### config.mk
export PLATFORM = asap7
export DESIGN_NAME = serial_adder
export DESIGN_NICKNAME = d
export VERILOG_FILES = /design/src/rtl/full_adder_dataflow.sv /design/src/rtl/serial_adder.sv
export SDC_FILE = /design/constraint.sdc
export NUM_CORES = 1
export LEC_CHECK = 0
export BUFFER_PORTS_ARGS = -buffer_cell BUFx2_ASAP7_75t_R
export CAP_MARGIN = 0
export CORE_MARGIN = 0.75
export CORE_UTILIZATION = 35
export CORNER = WC
export DETAILED_ROUTE_END_ITERATION = 10
export GPL_ROUTABILITY_DRIVEN = 0
export MAX_ROUTING_LAYER = M5
export PLACE_DENSITY = 0.53
export SLEW_MARGIN = 20
export SYNTH_ARGS = -nofsm -noshare
export SYNTH_HDL_FRONTEND = slang
export SYNTH_SLANG_ARGS = --single-unit
### constraint.sdc
# times in ps, capacitances in fF
create_clock -name clk -period 370 [get_ports clk]
set_input_delay 37 -clock clk [delete_from_list [all_inputs] [get_ports clk]]
set_output_delay 37 -clock clk [all_outputs]
set_load 0.5 [all_outputs]
### src/rtl/full_adder_dataflow.sv
// Single-bit full adder cell, pure dataflow.
// Latency: combinational, zero cycles.
// Backpressure: none, no handshake at this level.
module full_adder_dataflow (
    input  logic a,
    input  logic b,
    input  logic cin,
    output logic s,
    output logic cout
);

    logic p;

    // Propagate term is shared by the sum and the carry.
    assign p    = a ^ b;
    assign s    = p ^ cin;
    assign cout = (a & b) | (cin & p);

endmodule

### src/rtl/serial_adder.sv
// Bit-serial WIDTH-bit adder: LSB first, one bit per clock through one full-adder cell.
// Latency: WIDTH+1 cycles from input handshake to out_valid; initiation interval WIDTH+2.
// Backpressure: result held in DONE while out_ready=0; in_ready stays low until released.
module serial_adder #(
    parameter int WIDTH = 8
) (
    input  logic             clk,
    input  logic             rst,
    input  logic             in_valid,
    output logic             in_ready,
    input  logic [WIDTH-1:0] a,
    input  logic [WIDTH-1:0] b,
    input  logic             cin,
    output logic             out_valid,
    input  logic             out_ready,
    output logic [WIDTH-1:0] sum,
    output logic             cout,
    output logic             busy
);

    localparam logic [1:0] IDLE = 2'd0;
    localparam logic [1:0] RUN  = 2'd1;
    localparam logic [1:0] DONE = 2'd2;

    localparam int             CW   = $clog2(WIDTH);
    localparam logic [CW-1:0]  LAST = CW'(WIDTH - 1);

    logic [1:0]       state;
    logic [1:0]       state_d;
    logic [WIDTH-1:0] a_sh;
    logic [WIDTH-1:0] b_sh;
    logic             carry_q;
    logic [CW-1:0]    count;
    logic [WIDTH-1:0] sum_q;
    logic             cout_q;
    logic             fa_s;
    logic             fa_co;

    // Ripple increment built from gates; the full-adder cell is the only adder here.
    function automatic logic [CW-1:0] incr(input logic [CW-1:0] v);
        logic          c;
        logic [CW-1:0] r;
        c = 1'b1;
        for (int i = 0; i < CW; i++) begin
            r[i] = v[i] ^ c;
            c    = c & v[i];
        end
        return r;
    endfunction

    full_adder_dataflow u_fa (
        .a    (a_sh[0]),
        .b    (b_sh[0]),
        .cin  (carry_q),
        .s    (fa_s),
        .cout (fa_co)
    );

    // Next-state decode; unused encoding falls back to IDLE.
    always_comb begin
        state_d = state;
        case (state)
            IDLE:    if (in_valid)        state_d = RUN;
            RUN:     if (count == LAST)   state_d = DONE;
            DONE:    if (out_ready)       state_d = IDLE;
            default:                      state_d = IDLE;
        endcase
    end

    // State register plus operand shifters, carry, bit counter and result.
    always_ff @(posedge clk) begin
        if (rst) begin
            state   <= IDLE;
            a_sh    <= '0;
            b_sh    <= '0;
            carry_q <= 1'b0;
            count   <= '0;
            sum_q   <= '0;
            cout_q  <= 1'b0;
        end else begin
            state <= state_d;
            case (state)
                IDLE: begin
                    if (in_valid) begin
                        a_sh    <= a;
                        b_sh    <= b;
                        carry_q <= cin;
                        count   <= '0;
                        sum_q   <= '0;
                    end
                end
                RUN: begin
                    // Sum bits enter at the top so bit 0 lands at sum[0] after WIDTH shifts.
                    sum_q   <= {fa_s, sum_q[WIDTH-1:1]};
                    a_sh    <= {1'b0, a_sh[WIDTH-1:1]};
                    b_sh    <= {1'b0, b_sh[WIDTH-1:1]};
                    carry_q <= fa_co;
                    count   <= incr(count);
                    if (count == LAST) begin
                        cout_q <= fa_co;
                    end
                end
                default: begin
                end
            endcase
        end
    end

    assign in_ready  = (state == IDLE);
    assign busy      = (state == RUN);
    assign out_valid = (state == DONE);
    assign sum       = sum_q;
    assign cout      = cout_q;

endmodule

# Yosys cells after proc, flatten, opt, wreduce, memory -nomap -nowiden
# Index checks and enable logic that the tools add are counted.
# word_totals
reg_bits,31
word_cells,41
n_memories,0
rom_bits,0
latchBits,0
ramBits,0
# classes
reduce_logical,5
n_lt_le_gt_ge,0
bitwise_logic,9
mux,14
n_addsub,0
shifts,0
div_mod_pow,0
eq_ne,6
n_mul,0
# op_table
cell,count
one-hot mux 8 bit (2 select lines),3
2-to-1 mux 8 bit,3
2-to-1 mux 2 bit,3
one-hot mux 2 bit (3 select lines),1
one-hot mux 3 bit (2 select lines),1
!= test 2 x 1 -> 1 bit (second input constant),2
AND reduction 2 bit,2
XOR 1 bit,4
AND 1 bit,3
== test 3 bit (second input constant),1
2-to-1 mux 3 bit,1
AND reduction 3 bit,1
== test 2 x 1 -> 1 bit (second input constant),1
== test 2 bit (second input constant),1
zero test 2 bit,1
!= test 2 bit (second input constant),1
one-hot mux 1 bit (2 select lines),1
nonzero test 2 bit,1
2-to-1 mux 1 bit,1
NOT 1 bit,1
bitwise OR 1 bit,1

# Depth between registers and ports, before layout
# Gate-level depths: netlist (run 1).
# depth
ltp_word,4
ltp_mapped,7
ltp_nobuf,6

# By module
# From an unflattened synthesis (run 1), not the netlist that was laid out.
# hier_totals
hier_cells,158
hier_area_um2,22.030
# by_module_without_submodules
module,seq_area_each_um2,cells_each,area_each_um2,instances
serial_adder,9.040,155,21.680,1
full_adder_dataflow,0.000,3,0.350,1

# Least setup slack after synthesis (run 1)
# Ideal clock, no wire load.
# synth_timing
path_type,reg-to-reg
start,register state[0]
end,register sum_q[4] (netlist: sum[4])
required_ps,342.3
setup_ps,27.7
setup_slack_ps,49.8
path_stages_with_launch,8
n_path_buf,3
arrival_time_ps,292.5
period_less_slack_ps,320.2
cell_sequence,DFFHQNx1 -> BUFx6f -> INVx4 -> BUFx6f -> OAI21x1 -> BUFx6f -> AO32x1 -> AND2x4
# synth_between
elab_chain_len,3
elab_cells_between_ends,6
# synth_lines
item,line_no,rtl
"start, declared",serial_adder.sv:28,logic [1:0] state;
"start signal, assigned",serial_adder.sv:81,state <= state_d;
== test 2 x 1 -> 1 bit or zero test 2 bit (tied branches),serial_adder.sv:82,case (state)
nonzero test 2 bit (no source line) or != test 2 bit (tied branches),-,
AND reduction 2 bit (no source line),-,
"end signal, assigned",serial_adder.sv:94,"sum_q <= {fa_s, sum_q[WIDTH-1:1]};"
"end, declared",serial_adder.sv:34,logic [WIDTH-1:0] sum_q;
# Several ways; a longest one is shown, not always the timed one.
# A chain may end at the register's enable or synchronous reset.

# Final worst setup path (run 1)
# layout_timing
start,register state[1]
end,register count[2]
# layout_between
elab_chain_len,3
elab_cells_between_ends,6
# layout_lines
item,line_no,rtl
== test 2 x 1 -> 1 bit or zero test 2 bit (tied branches),serial_adder.sv:82,
nonzero test 2 bit (no source line) or != test 2 bit (tied branches),-,
AND reduction 2 bit (no source line),-,
"end signal, assigned",serial_adder.sv:98,count <= incr(count);
"end, declared",serial_adder.sv:33,logic [CW-1:0] count;
# Several ways; a longest one is shown, not always the timed one.

==> tab_implementation.tex, run 1 <==
\begin{tabular}{lr}
\hline
Metric & Value \\
\hline
\multicolumn{2}{l}{\textbf{Run status}} \\
\quad Outcome & finished, final reports clean \\
\multicolumn{2}{l}{\textbf{CTS}} \\
\quad Root Driver & BUFx2\_ASAP7\_75t\_R \\
\quad TritonCTS clock tree & built \\
\quad Clock Latency Late Sink & 76 ps \\
\quad Reg clk slew, reported paths & 46 ps \\
\quad Number of H-tree levels & 2 \\
\quad Sinks on Clock Net & 31 \\
\quad CTS buffer count & 5 \\
\quad Max clock buf depth & 2 \\
\multicolumn{2}{l}{\textbf{Final layout}} \\
\quad Commonest non-fill, non-tap cells in the layout & BUFx2\_ASAP7\_75t\_R, DFFHQNx1\_ASAP7\_75t\_R, INVx1\_ASAP7\_75t\_R \\
\quad Leading cell type in the layout, fill and taps excluded & BUFx2\_ASAP7\_75t\_R \\
\quad Fraction of final layout cells with drive strength greater than 1 & 48.58\% \\
\quad Area added between synthesis and finish & 26.22\% \\
\quad Number of antenna cells inserted & 0 \\
\quad Final Cell Area & 27.94 um\^{}2 \\
\quad Layout Utilization & 44.94\% \\
\quad Post-layout net count & 233 \\
\multicolumn{2}{l}{\textbf{STA}} \\
\quad Setup violations, final & 0 \\
\quad Number of pins with negative max-slew slack in the final report & 0 \\
\quad Post-Route Skew & 7.198 ps \\
\quad Unrepaired setup endpoints after global routing & false \\
\quad Actual transition at the worst max-transition pin & between 150 and 200 ps \\
\quad Worst relative slew slack & a little over half \\
\quad Final setup margin & 19.07 ps \\
\quad Accumulated negative setup slack & 0 ps \\
\quad Max Clk Rate & 2.850 GHz \\
\quad Crit path time final & around 350 ps \\
\quad Post-route fraction of the period consumed by the critical path & 94.85\% \\
\quad Final Hold Violating Endpoints & 0 \\
\multicolumn{2}{l}{\textbf{Detailed routing}} \\
\quad Top routing layer used & M5 \\
\quad Total vias in the final route & 1621 \\
\quad Violation count after the first detailed-route iteration & 5 \\
\quad Antenna Nets Post-Route & 0 \\
\quad M3 wirelength from detailed routing & 188 um \\
\quad Routed wire per std cell & approximately 1.5 um \\
\quad Routed Wire Length & roughly 410 um \\
\quad M4 wire length & 35 um \\
\quad Number of design rule violations left after detail routing & 0 \\
\quad Length of routed wiring on M2 & 174 um \\
\quad Mean number of vias per cell & 6.004 \\
\quad Detailed Routing Iterations Pass 1 & 2 \\
\multicolumn{2}{l}{\textbf{Synth}} \\
\quad Number of standard cells after synthesis & 158 \\
\quad Number of warnings reported in the yosys synthesis log & 1 \\
\quad Cell area after synthesis & approximately 22 um\^{}2 \\
\quad Seq/Total Area, Yosys & 40.84\% \\
\quad Number of distinct library cells after synthesis & 23 \\
\quad Average size of a mapped cell & 0.1401 um\^{}2 \\
\quad FF+latch count, synth & 31 \\
\quad Net Count, Synth & 180 \\
\multicolumn{2}{l}{\textbf{Placed design}} \\
\quad Setup Slack @ Placement & 50.31 ps \\
\quad Cell Area, Placed & 25.49 um\^{}2 \\
\quad Count of buffers inserted at the top-level ports & 32 \\
\quad Detailed Place HPWL & 291.9 um \\
\multicolumn{2}{l}{\textbf{Global route}} \\
\quad Via count of the first global-routing pass & 1560 \\
\quad All-layer global routing usage & under 10\% \\
\quad Aggregate global routing overflow & 0 \\
\quad Wire length of the first global-routing pass & 668 um \\
\quad Pin count of the biggest net entering global routing & 19 \\
\multicolumn{2}{l}{\textbf{Worst hold path}} \\
\quad Class of the tightest hold or removal check & input port to register \\
\multicolumn{2}{l}{\textbf{Pwr}} \\
\quad Leakage & 322.6 nW \\
\quad Maximum VDD drop & 0.001427 V \\
\quad Power per cell area & approximately 6000 nW/um\^{}2 \\
\multicolumn{2}{l}{\textbf{Floorplanning}} \\
\quad Overall die area & 89.34 um\^{}2 \\
\quad Number of top-level pins & 33 \\
\quad Placeable core region & 62.15 um\^{}2 \\
\quad Placement Rows & 29 \\
\quad Die extent in x & 9.452 um \\
\quad Starting density of the core & 35.61\% \\
\quad Vertical die dimension & 9.452 um \\
\multicolumn{2}{l}{\textbf{Flow run}} \\
\quad Max-Cap Viols & 0 \\
\multicolumn{2}{l}{\textbf{Setup path}} \\
\quad Critical path start-end classification & register to register \\
\quad Arrival time of the worst setup path & 404 ps \\
\quad Critical Path Source Type & register \\
\quad Sort of element at the end of the critical path & register \\
\quad Data required time of the critical path & 423 ps \\
\quad Largest fanout on the critical path & 13 \\
\hline
\end{tabular}
==> routing by layer <==
metal  vias up  track usage [%]
M1         650                -
M2         863            13.79
M3          88            10.43
M4          20            2.270
M5           0            2.421
M6           0                -
M7           -                -
==> kinds of logic (layout without fill, tap and decap cells) <==
kind of cell	after synthesis	count (layout)	share of synthesized area [%]
compound gates	53	53	31.75
buf+inv	36	90	10.74
simple gates	37	37	15.74
fa+ha+maj	1	1	0.9223
flops	31	31	40.84
==> power by group <==
| group | switching, mW | total, mW | internal (mW) |
|---|---|---|---|
| Clock | 0.0272 | 0.0516 | 0.0243 |
| Combinational | 0.0148 | 0.0305 | 0.0155 |
| Sequential | 0.00279 | 0.0858 | 0.0829 |
| Total | 0.0448 | 0.168 | 0.123 |
==> worst paths after layout <==
check | from | end | slack, ps | cells past startpoint
worst min register to register | a_sh[5]$_SDFFE_PP0P_ | a_sh[5]$_SDFFE_PP0P_ | 85 | 1
worst max-delay path | state[1]$_SDFFE_PP0P_ | count[2]$_SDFFE_PP0P_ | 19 | 6
worst min-delay path | out_ready | state[1]$_SDFFE_PP0P_ | 14 | 4
worst max register to register | state[1]$_SDFFE_PP0P_ | count[2]$_SDFFE_PP0P_ | 19 | 6
==> what timing repair did <==
action	CTS	global route
pin swaps	0	1
endpoints found under the setup margin	1	2
gates resized for setup	1	1
hold buffers	13	1
setup buffers	2	6
hold endpoints to repair	13	1
==> cell usage after synthesis (all sizes together) <==
cell	number	area, um^2
NOR2	2	0.1750
OA21	18	1.837
AO21	4	0.3499
DFFHQN	31	9.040
OR4	1	0.1021
OAI22	1	0.1458
AO32	8	0.9331
OR3	5	0.4374
BUF	15	1.414
AND2	11	1.196
NAND2	16	1.400
AOI211	1	0.1750
AOI221	13	2.654
INV	21	0.9623
AND3	2	0.1750
AOI21	3	0.3499
OAI21	2	0.2333
FA	1	0.2041
OA211	3	0.3499
==> flip-flops by register name (all words and copies together), names as in the netlist <==
| register | cells |
|---|---|
| a_sh | 8 |
| b_sh | 8 |
| carry_q | 1 |
| count | 3 |
| cout | 1 |
| state | 2 |
| sum | 8 |
==> layout make-up <==
class | instances | area, um^2
clock inverter | 1 | 0.07290
tap | 58 | 1.691
timing repair buffer | 61 | 4.709
inverter | 21 | 0.9623
clock buffer | 7 | 0.6853
fill | 339 | 34.22
multi-input combinational | 91 | 10.77
sequential | 31 | 9.040
==> per-stage QoR <==
| stage | cells | total power [mW] | hold slack, ps |
|---|---|---|---|
| 2_1_floorplan | 158 | 0.1113 | 54.86 |
| 3_3_place_gp | 240 | 0.1164 | 79.98 |
| 3_5_place_dp | 240 | 0.1165 | 80.51 |
| 4_1_cts | 263 | 0.1678 | 0.5555 |
| 5_1_grt | 270 | 0.1729 | 8.771 |
| 6_report | 270 | 0.1679 | 14.26 |
==> worst max-delay path, stage by stage (launching register included) <==
cell                  delay [ps]
DFFHQNx1_ASAP7_75t_R         114
BUFx2_ASAP7_75t_R             46
BUFx2_ASAP7_75t_R             30
OAI21x1_ASAP7_75t_R           35
BUFx6f_ASAP7_75t_R            60
NAND2x1_ASAP7_75t_R           19
AOI21x1_ASAP7_75t_R           18
Power figures use the tool's default switching activity.
==> run 2: changes to the inputs <==
Clock period 370 ps to 380 ps, I/O delays scaled along.
==> run 2 against run 1 <==
Flip-flop and latch count unchanged. Worst hold slack got worse by 0.82 ps. Cell area decreased by 2.1%.
==> tab_implementation.tex, run 2 (synthesized netlist as in run 1, its figures left out) <==
\begin{tabular}{lr}
\hline
Metric & Value \\
\hline
\multicolumn{2}{l}{\textbf{Run status}} \\
\quad Outcome & finished, final reports clean \\
\multicolumn{2}{l}{\textbf{Setup path}} \\
\quad Largest fanout on the critical path & 9 \\
\quad Capturing point of the worst reg2reg path & b\_sh[1]\$\_SDFFE\_PP0P\_ \\
\quad Critical Path Source Type & register \\
\quad Sort of element at the end of the critical path & output pin \\
\quad Dominant cell type by count on the critical path & BUFx2\_ASAP7\_75t\_R \\
\quad Data required time of the critical path & between 300 and 400 ps \\
\quad Worst setup slack for register-to-register paths & 37 ps \\
\quad Critical path start-end classification & register to output pin \\
\quad Worst reg2reg path startpoint & state[0]\$\_SDFFE\_PP0P\_ \\
\quad Cell-by-cell trace of the critical path & BUFx2 > INVx1 > AND2x2 > BUFx2 \\
\quad R2R cell count & 5 \\
\quad Arrival time of the worst setup path & around 320 ps \\
\quad Master of the slowest instance on the critical path & DFFHQNx1\_ASAP7\_75t\_R \\
\quad Highest cell delay on the worst timing path & 87 ps \\
\multicolumn{2}{l}{\textbf{CTS}} \\
\quad Max clock buf depth & 2 \\
\quad CTS buffer count & 5 \\
\quad Sinks on Clock Net & 31 \\
\quad Root Driver & BUFx2\_ASAP7\_75t\_R \\
\quad Number of H-tree levels & 2 \\
\quad TritonCTS clock tree & built \\
\quad Reg clk slew, reported paths & 50 ps \\
\quad Clock Latency Late Sink & 76 ps \\
\multicolumn{2}{l}{\textbf{Global route}} \\
\quad Pin count of the biggest net entering global routing & 21 \\
\quad All-layer global routing usage & under 10\% \\
\quad Aggregate global routing overflow & 0 \\
\quad Via count of the first global-routing pass & 1608 \\
\quad Wire length of the first global-routing pass & 682 um \\
\multicolumn{2}{l}{\textbf{Detailed routing}} \\
\quad Routed Wire Length & 417 um \\
\quad Length of routed wiring on M2 & 182 um \\
\quad Top routing layer used & M5 \\
\quad Violation count after the first detailed-route iteration & 18 \\
\quad Antenna Nets Post-Route & 0 \\
\quad Routed wire per std cell & roughly 1.6 um \\
\quad Mean number of vias per cell & 5.803 \\
\quad M4 wire length & 26 um \\
\quad Number of design rule violations left after detail routing & 0 \\
\quad Total vias in the final route & 1532 \\
\quad M3 wirelength from detailed routing & approximately 190 um \\
\quad Detailed Routing Iterations Pass 1 & 2 \\
\multicolumn{2}{l}{\textbf{Pwr}} \\
\quad Power per cell area & $\sim$6000 nW/um\^{}2 \\
\quad Leakage & roughly 310 nW \\
\quad Maximum VDD drop & 0.001183 V \\
\multicolumn{2}{l}{\textbf{Floorplanning}} \\
\quad Starting density of the core & 35.61\% \\
\quad Vertical die dimension & 9.452 um \\
\quad Die extent in x & 9.452 um \\
\quad Placeable core region & 62.15 um\^{}2 \\
\quad Number of top-level pins & 33 \\
\quad Placement Rows & 29 \\
\quad Overall die area & a little under 90 um\^{}2 \\
\multicolumn{2}{l}{\textbf{STA}} \\
\quad Worst relative slew slack & between 50 and 60\% \\
\quad Max Clk Rate & 2.799 GHz \\
\quad Crit path time final & 357.3 ps \\
\quad Actual transition at the worst max-transition pin & about 160 ps \\
\quad Post-Route Skew & 9.110 ps \\
\quad Post-route fraction of the period consumed by the critical path & 94.02\% \\
\quad Number of pins with negative max-slew slack in the final report & 0 \\
\quad Final Hold Violating Endpoints & 0 \\
\quad Unrepaired setup endpoints after global routing & false \\
\quad Setup violations, final & 0 \\
\quad Accumulated negative setup slack & 0 ps \\
\quad Final setup margin & roughly 23 ps \\
\multicolumn{2}{l}{\textbf{Final layout}} \\
\quad Area used by multi-input combinational logic & 10.77 um\^{}2 \\
\quad Combined flip-flop and latch cell area & 9.040 um\^{}2 \\
\quad Filler Cell Count & about 330 \\
\quad Number of antenna cells inserted & 0 \\
\quad Fraction of final layout cells with drive strength greater than 1 & 47.09\% \\
\quad Post-layout net count & 227 \\
\quad Leading cell type in the layout, fill and taps excluded & BUFx2\_ASAP7\_75t\_R \\
\quad Commonest non-fill, non-tap cells in the layout & BUFx2\_ASAP7\_75t\_R, DFFHQNx1\_ASAP7\_75t\_R, INVx1\_ASAP7\_75t\_R \\
\quad Final Cell Area & 27.34 um\^{}2 \\
\quad Layout Utilization & 43.98\% \\
\quad Area added between synthesis and finish & 23.52\% \\
\multicolumn{2}{l}{\textbf{Placed design}} \\
\quad Detailed Place HPWL & 296.6 um \\
\quad Cell Area, Placed & about 25 um\^{}2 \\
\quad Count of buffers inserted at the top-level ports & 32 \\
\quad Setup Slack @ Placement & 33.85 ps \\
\multicolumn{2}{l}{\textbf{Worst hold path}} \\
\quad Hold endpoint & a\_sh[7]\$\_SDFFE\_PP0P\_ \\
\quad Class of the tightest hold or removal check & input port to register \\
\quad Number of instances on the worst hold path & 3 \\
\quad Worst min-delay path startpoint & a[7] \\
\multicolumn{2}{l}{\textbf{Flow run}} \\
\quad Max-Cap Viols & 0 \\
\hline
\end{tabular}
## run 2: changes by cell type in the layout (fill, tap and decap cells not counted)
| cell | change |
|---|---|
| BUFx2_ASAP7_75t_R | -3 |
| BUFx6f_ASAP7_75t_R | -2 |
| BUFx3_ASAP7_75t_R | -1 |
## run 2: routing by layer
| metal | global-route usage, % | vias up |
|---|---|---|
| M6 | - | 0 |
| M3 | 11.07 | 69 |
| M4 | 2.131 | 22 |
| M7 | - | - |
| M5 | 2.228 | 0 |
| M2 | 13.87 | 803 |
| M1 | - | 638 |
## run 2: worst max path at each step
stage	from	endpoint	slack [ps]	depth (start not counted)
after CTS	state[0]$_SDFFE_PP0P_	busy	4	5
final	state[1]$_SDFFE_PP0P_	out_valid	23	4
after detailed placement	state[1]$_SDFFE_PP0P_	a_sh[5]$_SDFFE_PP0P_	34	5
after floorplan	state[0]$_SDFFE_PP0P_	sum[4]$_SDFFE_PP0P_	60	7
after global placement	state[1]$_SDFFE_PP0P_	a_sh[5]$_SDFFE_PP0P_	37	5
after global routing	state[1]$_SDFFE_PP0P_	out_valid	6	4
## run 2: metrics by stage
| stage | hold WS [ps] | total power, mW | instances |
|---|---|---|---|
| finish | 13.44 | 0.1621 | 264 |
| global route | 7.273 | 0.1674 | 264 |
| CTS | 1.709 | 0.1626 | 262 |
| detailed placement | 80.87 | 0.1130 | 240 |
| global placement | 81.13 | 0.1127 | 240 |
| floorplan | 55.86 | 0.1084 | 158 |
## run 2: layout make-up
cell class	count	area share (%)
Clock inverter	1	0.2667
Tap cell	58	6.187
Clock buffer	7	2.507
Inverter	21	3.520
Multi-Input combinational cell	91	39.41
Timing Repair Buffer	55	15.04
Sequential cell	31	33.07
## run 2: report_power, final
| part | switching (mW) | internal, mW |
|---|---|---|
| registers | 0.00280 | 0.0807 |
| clock network | 0.0263 | 0.0237 |
| logic | 0.0142 | 0.0140 |
| total | 0.0433 | 0.118 |
## run 2: worst max-delay path: cells and delay by family, from the launching register on
kind | cells | cell delay [ps]
buffers and inverters | 3 | 115
flip-flops | 1 | 87
AND/OR/NAND/NOR | 1 | 42
## run 2: what timing repair did
action,in CTS,in global routing
hold endpoints to repair,13,1
gates resized for setup,0,1
cloned,0,1
pin swaps,0,0
setup endpoints to repair,1,1
setup buffers,1,0
hold buffers,13,1
==> run 3: changes to the inputs <==
Settings changed: SETUP_SLACK_MARGIN set to 50.0.
==> run 3 against run 2 <==
Utilization rose by 2.3 points. Sequential power barely moved. Non-clock buffer count rose by 13. Sequential share of layout area fell by 1.6 points. Via count rose by 5.7%. Final cell count rose by 4.9%.
==> tab_implementation.tex, run 3 (synthesized netlist as in run 1, its figures left out) <==
\begin{tabular}{lr}
\hline
Metric & Value \\
\hline
\multicolumn{2}{l}{\textbf{Run status}} \\
\quad Outcome & finished, final reports clean \\
\multicolumn{2}{l}{\textbf{Setup path}} \\
\quad R2R cell count & 6 \\
\quad Critical path endpoint & count[2]\$\_SDFFE\_PP0P\_ \\
\quad Critical path start-end classification & register to register \\
\quad Cell-by-cell trace of the critical path & INVx4 > BUFx3 > OAI21x1 > BUFx6f > NAND2x1 > AOI21x1 \\
\quad Critical Path Source Type & register \\
\quad Capturing point of the worst reg2reg path & count[2]\$\_SDFFE\_PP0P\_ \\
\quad Critical path origin & state[0]\$\_SDFFE\_PP0P\_ \\
\quad Worst setup slack for register-to-register paths & around 56 ps \\
\quad Master of the slowest instance on the critical path & DFFHQNx1\_ASAP7\_75t\_R \\
\quad Arrival time of the worst setup path & 380 ps \\
\quad Largest fanout on the critical path & 16 \\
\quad Data required time of the critical path & 435 ps \\
\quad Highest cell delay on the worst timing path & 102 ps \\
\quad Sort of element at the end of the critical path & register \\
\quad Worst reg2reg path startpoint & state[0]\$\_SDFFE\_PP0P\_ \\
\multicolumn{2}{l}{\textbf{Detailed routing}} \\
\quad Routed wire per std cell & 1.578 um \\
\quad Routed Wire Length & 437 um \\
\quad Mean number of vias per cell & around 5.8 \\
\quad Detailed Routing Iterations Pass 1 & 2 \\
\quad Number of design rule violations left after detail routing & 0 \\
\quad Total vias in the final route & 1619 \\
\quad Antenna Nets Post-Route & 0 \\
\quad Violation count after the first detailed-route iteration & 17 \\
\multicolumn{2}{l}{\textbf{Placed design}} \\
\quad Detailed Place HPWL & 296.6 um \\
\quad Count of placed standard cells including taps & 240 \\
\quad Count of buffers inserted at the top-level ports & 32 \\
\multicolumn{2}{l}{\textbf{Global route}} \\
\quad Wire length of the first global-routing pass & 720 um \\
\quad Pin count of the biggest net entering global routing & 19 \\
\quad All-layer global routing usage & under 10\% \\
\quad Aggregate global routing overflow & 0 \\
\quad Via count of the first global-routing pass & around 1700 \\
\multicolumn{2}{l}{\textbf{CTS}} \\
\quad Clock Latency Late Sink & 77 ps \\
\quad Sinks on Clock Net & 31 \\
\quad TritonCTS clock tree & built \\
\quad Number of H-tree levels & 2 \\
\quad Max clock buf depth & 2 \\
\quad Reg clk slew, reported paths & 49 ps \\
\quad Root Driver & BUFx2\_ASAP7\_75t\_R \\
\quad CTS buffer count & 5 \\
\multicolumn{2}{l}{\textbf{STA}} \\
\quad Fin Hold WS & 3.336 ps \\
\quad Post-Route Skew & 9.490 ps \\
\quad Number of pins with negative max-slew slack in the final report & 0 \\
\quad Accumulated negative setup slack & 0 ps \\
\quad Worst relative slew slack & 51.27\% \\
\quad Max Clk Rate & 3.083 GHz \\
\quad Final Hold Violating Endpoints & 0 \\
\quad Actual transition at the worst max-transition pin & 155.9 ps \\
\quad Post-route fraction of the period consumed by the critical path & 85.36\% \\
\quad Unrepaired setup endpoints after global routing & true \\
\quad Setup violations, final & 0 \\
\quad Crit path time final & 324.3 ps \\
\multicolumn{2}{l}{\textbf{Floorplanning}} \\
\quad Vertical die dimension & around 9.5 um \\
\quad Number of top-level pins & 33 \\
\quad Placement Rows & 29 \\
\quad Starting density of the core & 35.61\% \\
\quad Overall die area & 89.34 um\^{}2 \\
\quad Placeable core region & 62.15 um\^{}2 \\
\quad Die extent in x & 9.452 um \\
\multicolumn{2}{l}{\textbf{Final layout}} \\
\quad Fraction of final layout cells with drive strength greater than 1 & 51.14\% \\
\quad Area added between synthesis and finish & 29.84\% \\
\quad Final Instance Count excl. Fillers & 277 \\
\quad Number of antenna cells inserted & 0 \\
\quad Post-layout net count & 240 \\
\quad Leading cell type in the layout, fill and taps excluded & BUFx2\_ASAP7\_75t\_R \\
\quad Commonest non-fill, non-tap cells in the layout & BUFx2\_ASAP7\_75t\_R, DFFHQNx1\_ASAP7\_75t\_R, INVx1\_ASAP7\_75t\_R, OA21x2\_ASAP7\_75t\_R, NAND2x1\_ASAP7\_75t\_R \\
\quad Layout Utilization & 46.24\% \\
\multicolumn{2}{l}{\textbf{Worst hold path}} \\
\quad Number of instances on the worst hold path & 3 \\
\quad Class of the tightest hold or removal check & input port to register \\
\multicolumn{2}{l}{\textbf{Pwr}} \\
\quad Power per cell area & 5727 nW/um\^{}2 \\
\quad Maximum VDD drop & 0.001242 V \\
\quad Leakage & between 300 and 400 nW \\
\multicolumn{2}{l}{\textbf{Flow run}} \\
\quad Max-Cap Viols & 0 \\
\hline
\end{tabular}
[run 3: changes by cell type in the layout (fill, tap and decap cells not counted)]
cell	delta
BUFx2_ASAP7_75t_R	+5
BUFx3_ASAP7_75t_R	+5
AND2x2_ASAP7_75t_R	-2
AND2x4_ASAP7_75t_R	+2
BUFx6f_ASAP7_75t_R	+2
INVx1_ASAP7_75t_R	-2
BUFx4f_ASAP7_75t_R	+1
INVx3_ASAP7_75t_R	+1
INVx4_ASAP7_75t_R	+1
[run 3: how the worst min path moves through the flow]
stage,from,to,slack (ps)
floorplan,out_ready,state[1]$_SDFFE_PP0P_,56
global placement,out_ready,state[1]$_SDFFE_PP0P_,81
detailed placement,out_ready,state[1]$_SDFFE_PP0P_,81
CTS,b[4],b_sh[4]$_SDFFE_PP0P_,2
global route,b[4],b_sh[4]$_SDFFE_PP0P_,0.08
finish,b[4],b_sh[4]$_SDFFE_PP0P_,3
[run 3: stage by stage]
stage / power (mW) / instance area, um^2 / setup WS (ps)
2_1_floorplan: 0.1084 / 22.13 / 59.84
3_3_place_gp: 0.1127 / 25.35 / 37.46
3_5_place_dp: 0.1130 / 25.35 / 33.85
4_1_cts: 0.1645 / 28.07 / 47.70
5_1_grt: 0.1700 / 28.74 / 42.31
6_report: 0.1646 / 28.74 / 55.65
[run 3: layer usage]
layer	vias to the layer above	wire (um)	global-route usage, %
M1	664	-	-
M2	864	188	14.42
M3	67	206	12.21
M4	24	26	2.131
M5	0	16	2.228
M6	0	0	-
M7	-	0	-
[run 3: repair_timing]
action,in CTS,in global routing
gates resized for setup,9,11
pin swaps,0,1
setup buffers,10,5
setup endpoints to repair,20,8
hold endpoints to repair,13,0
hold buffers,13,0
gates cloned,1,0
[run 3: worst max-delay path: cells and delay by family, from the launching register on]
kind	cells	cell delay [ps]
flip-flops	1	102
buffers and inverters	3	112
AO/OA/AOI/OAI	2	67
AND/OR/NAND/NOR	1	21
[run 3: area by class of cell]
type / count / area, um^2
fill: 343 / 33.42
multi-input combinational: 91 / 10.89
sequential: 31 / 9.040
timing repair buffer: 68 / 5.322
tap: 58 / 1.691
inverter: 21 / 1.035
clock buffer: 7 / 0.6853
clock inverter: 1 / 0.07290
[run 3: power breakdown]
group          leakage, nW  switching, mW  internal (mW)  total (mW)
logic                  248         0.0149         0.0159      0.0310
registers             83.8        0.00283         0.0807      0.0836
clock network         11.9         0.0262         0.0237      0.0499
total                  344         0.0440          0.120       0.165
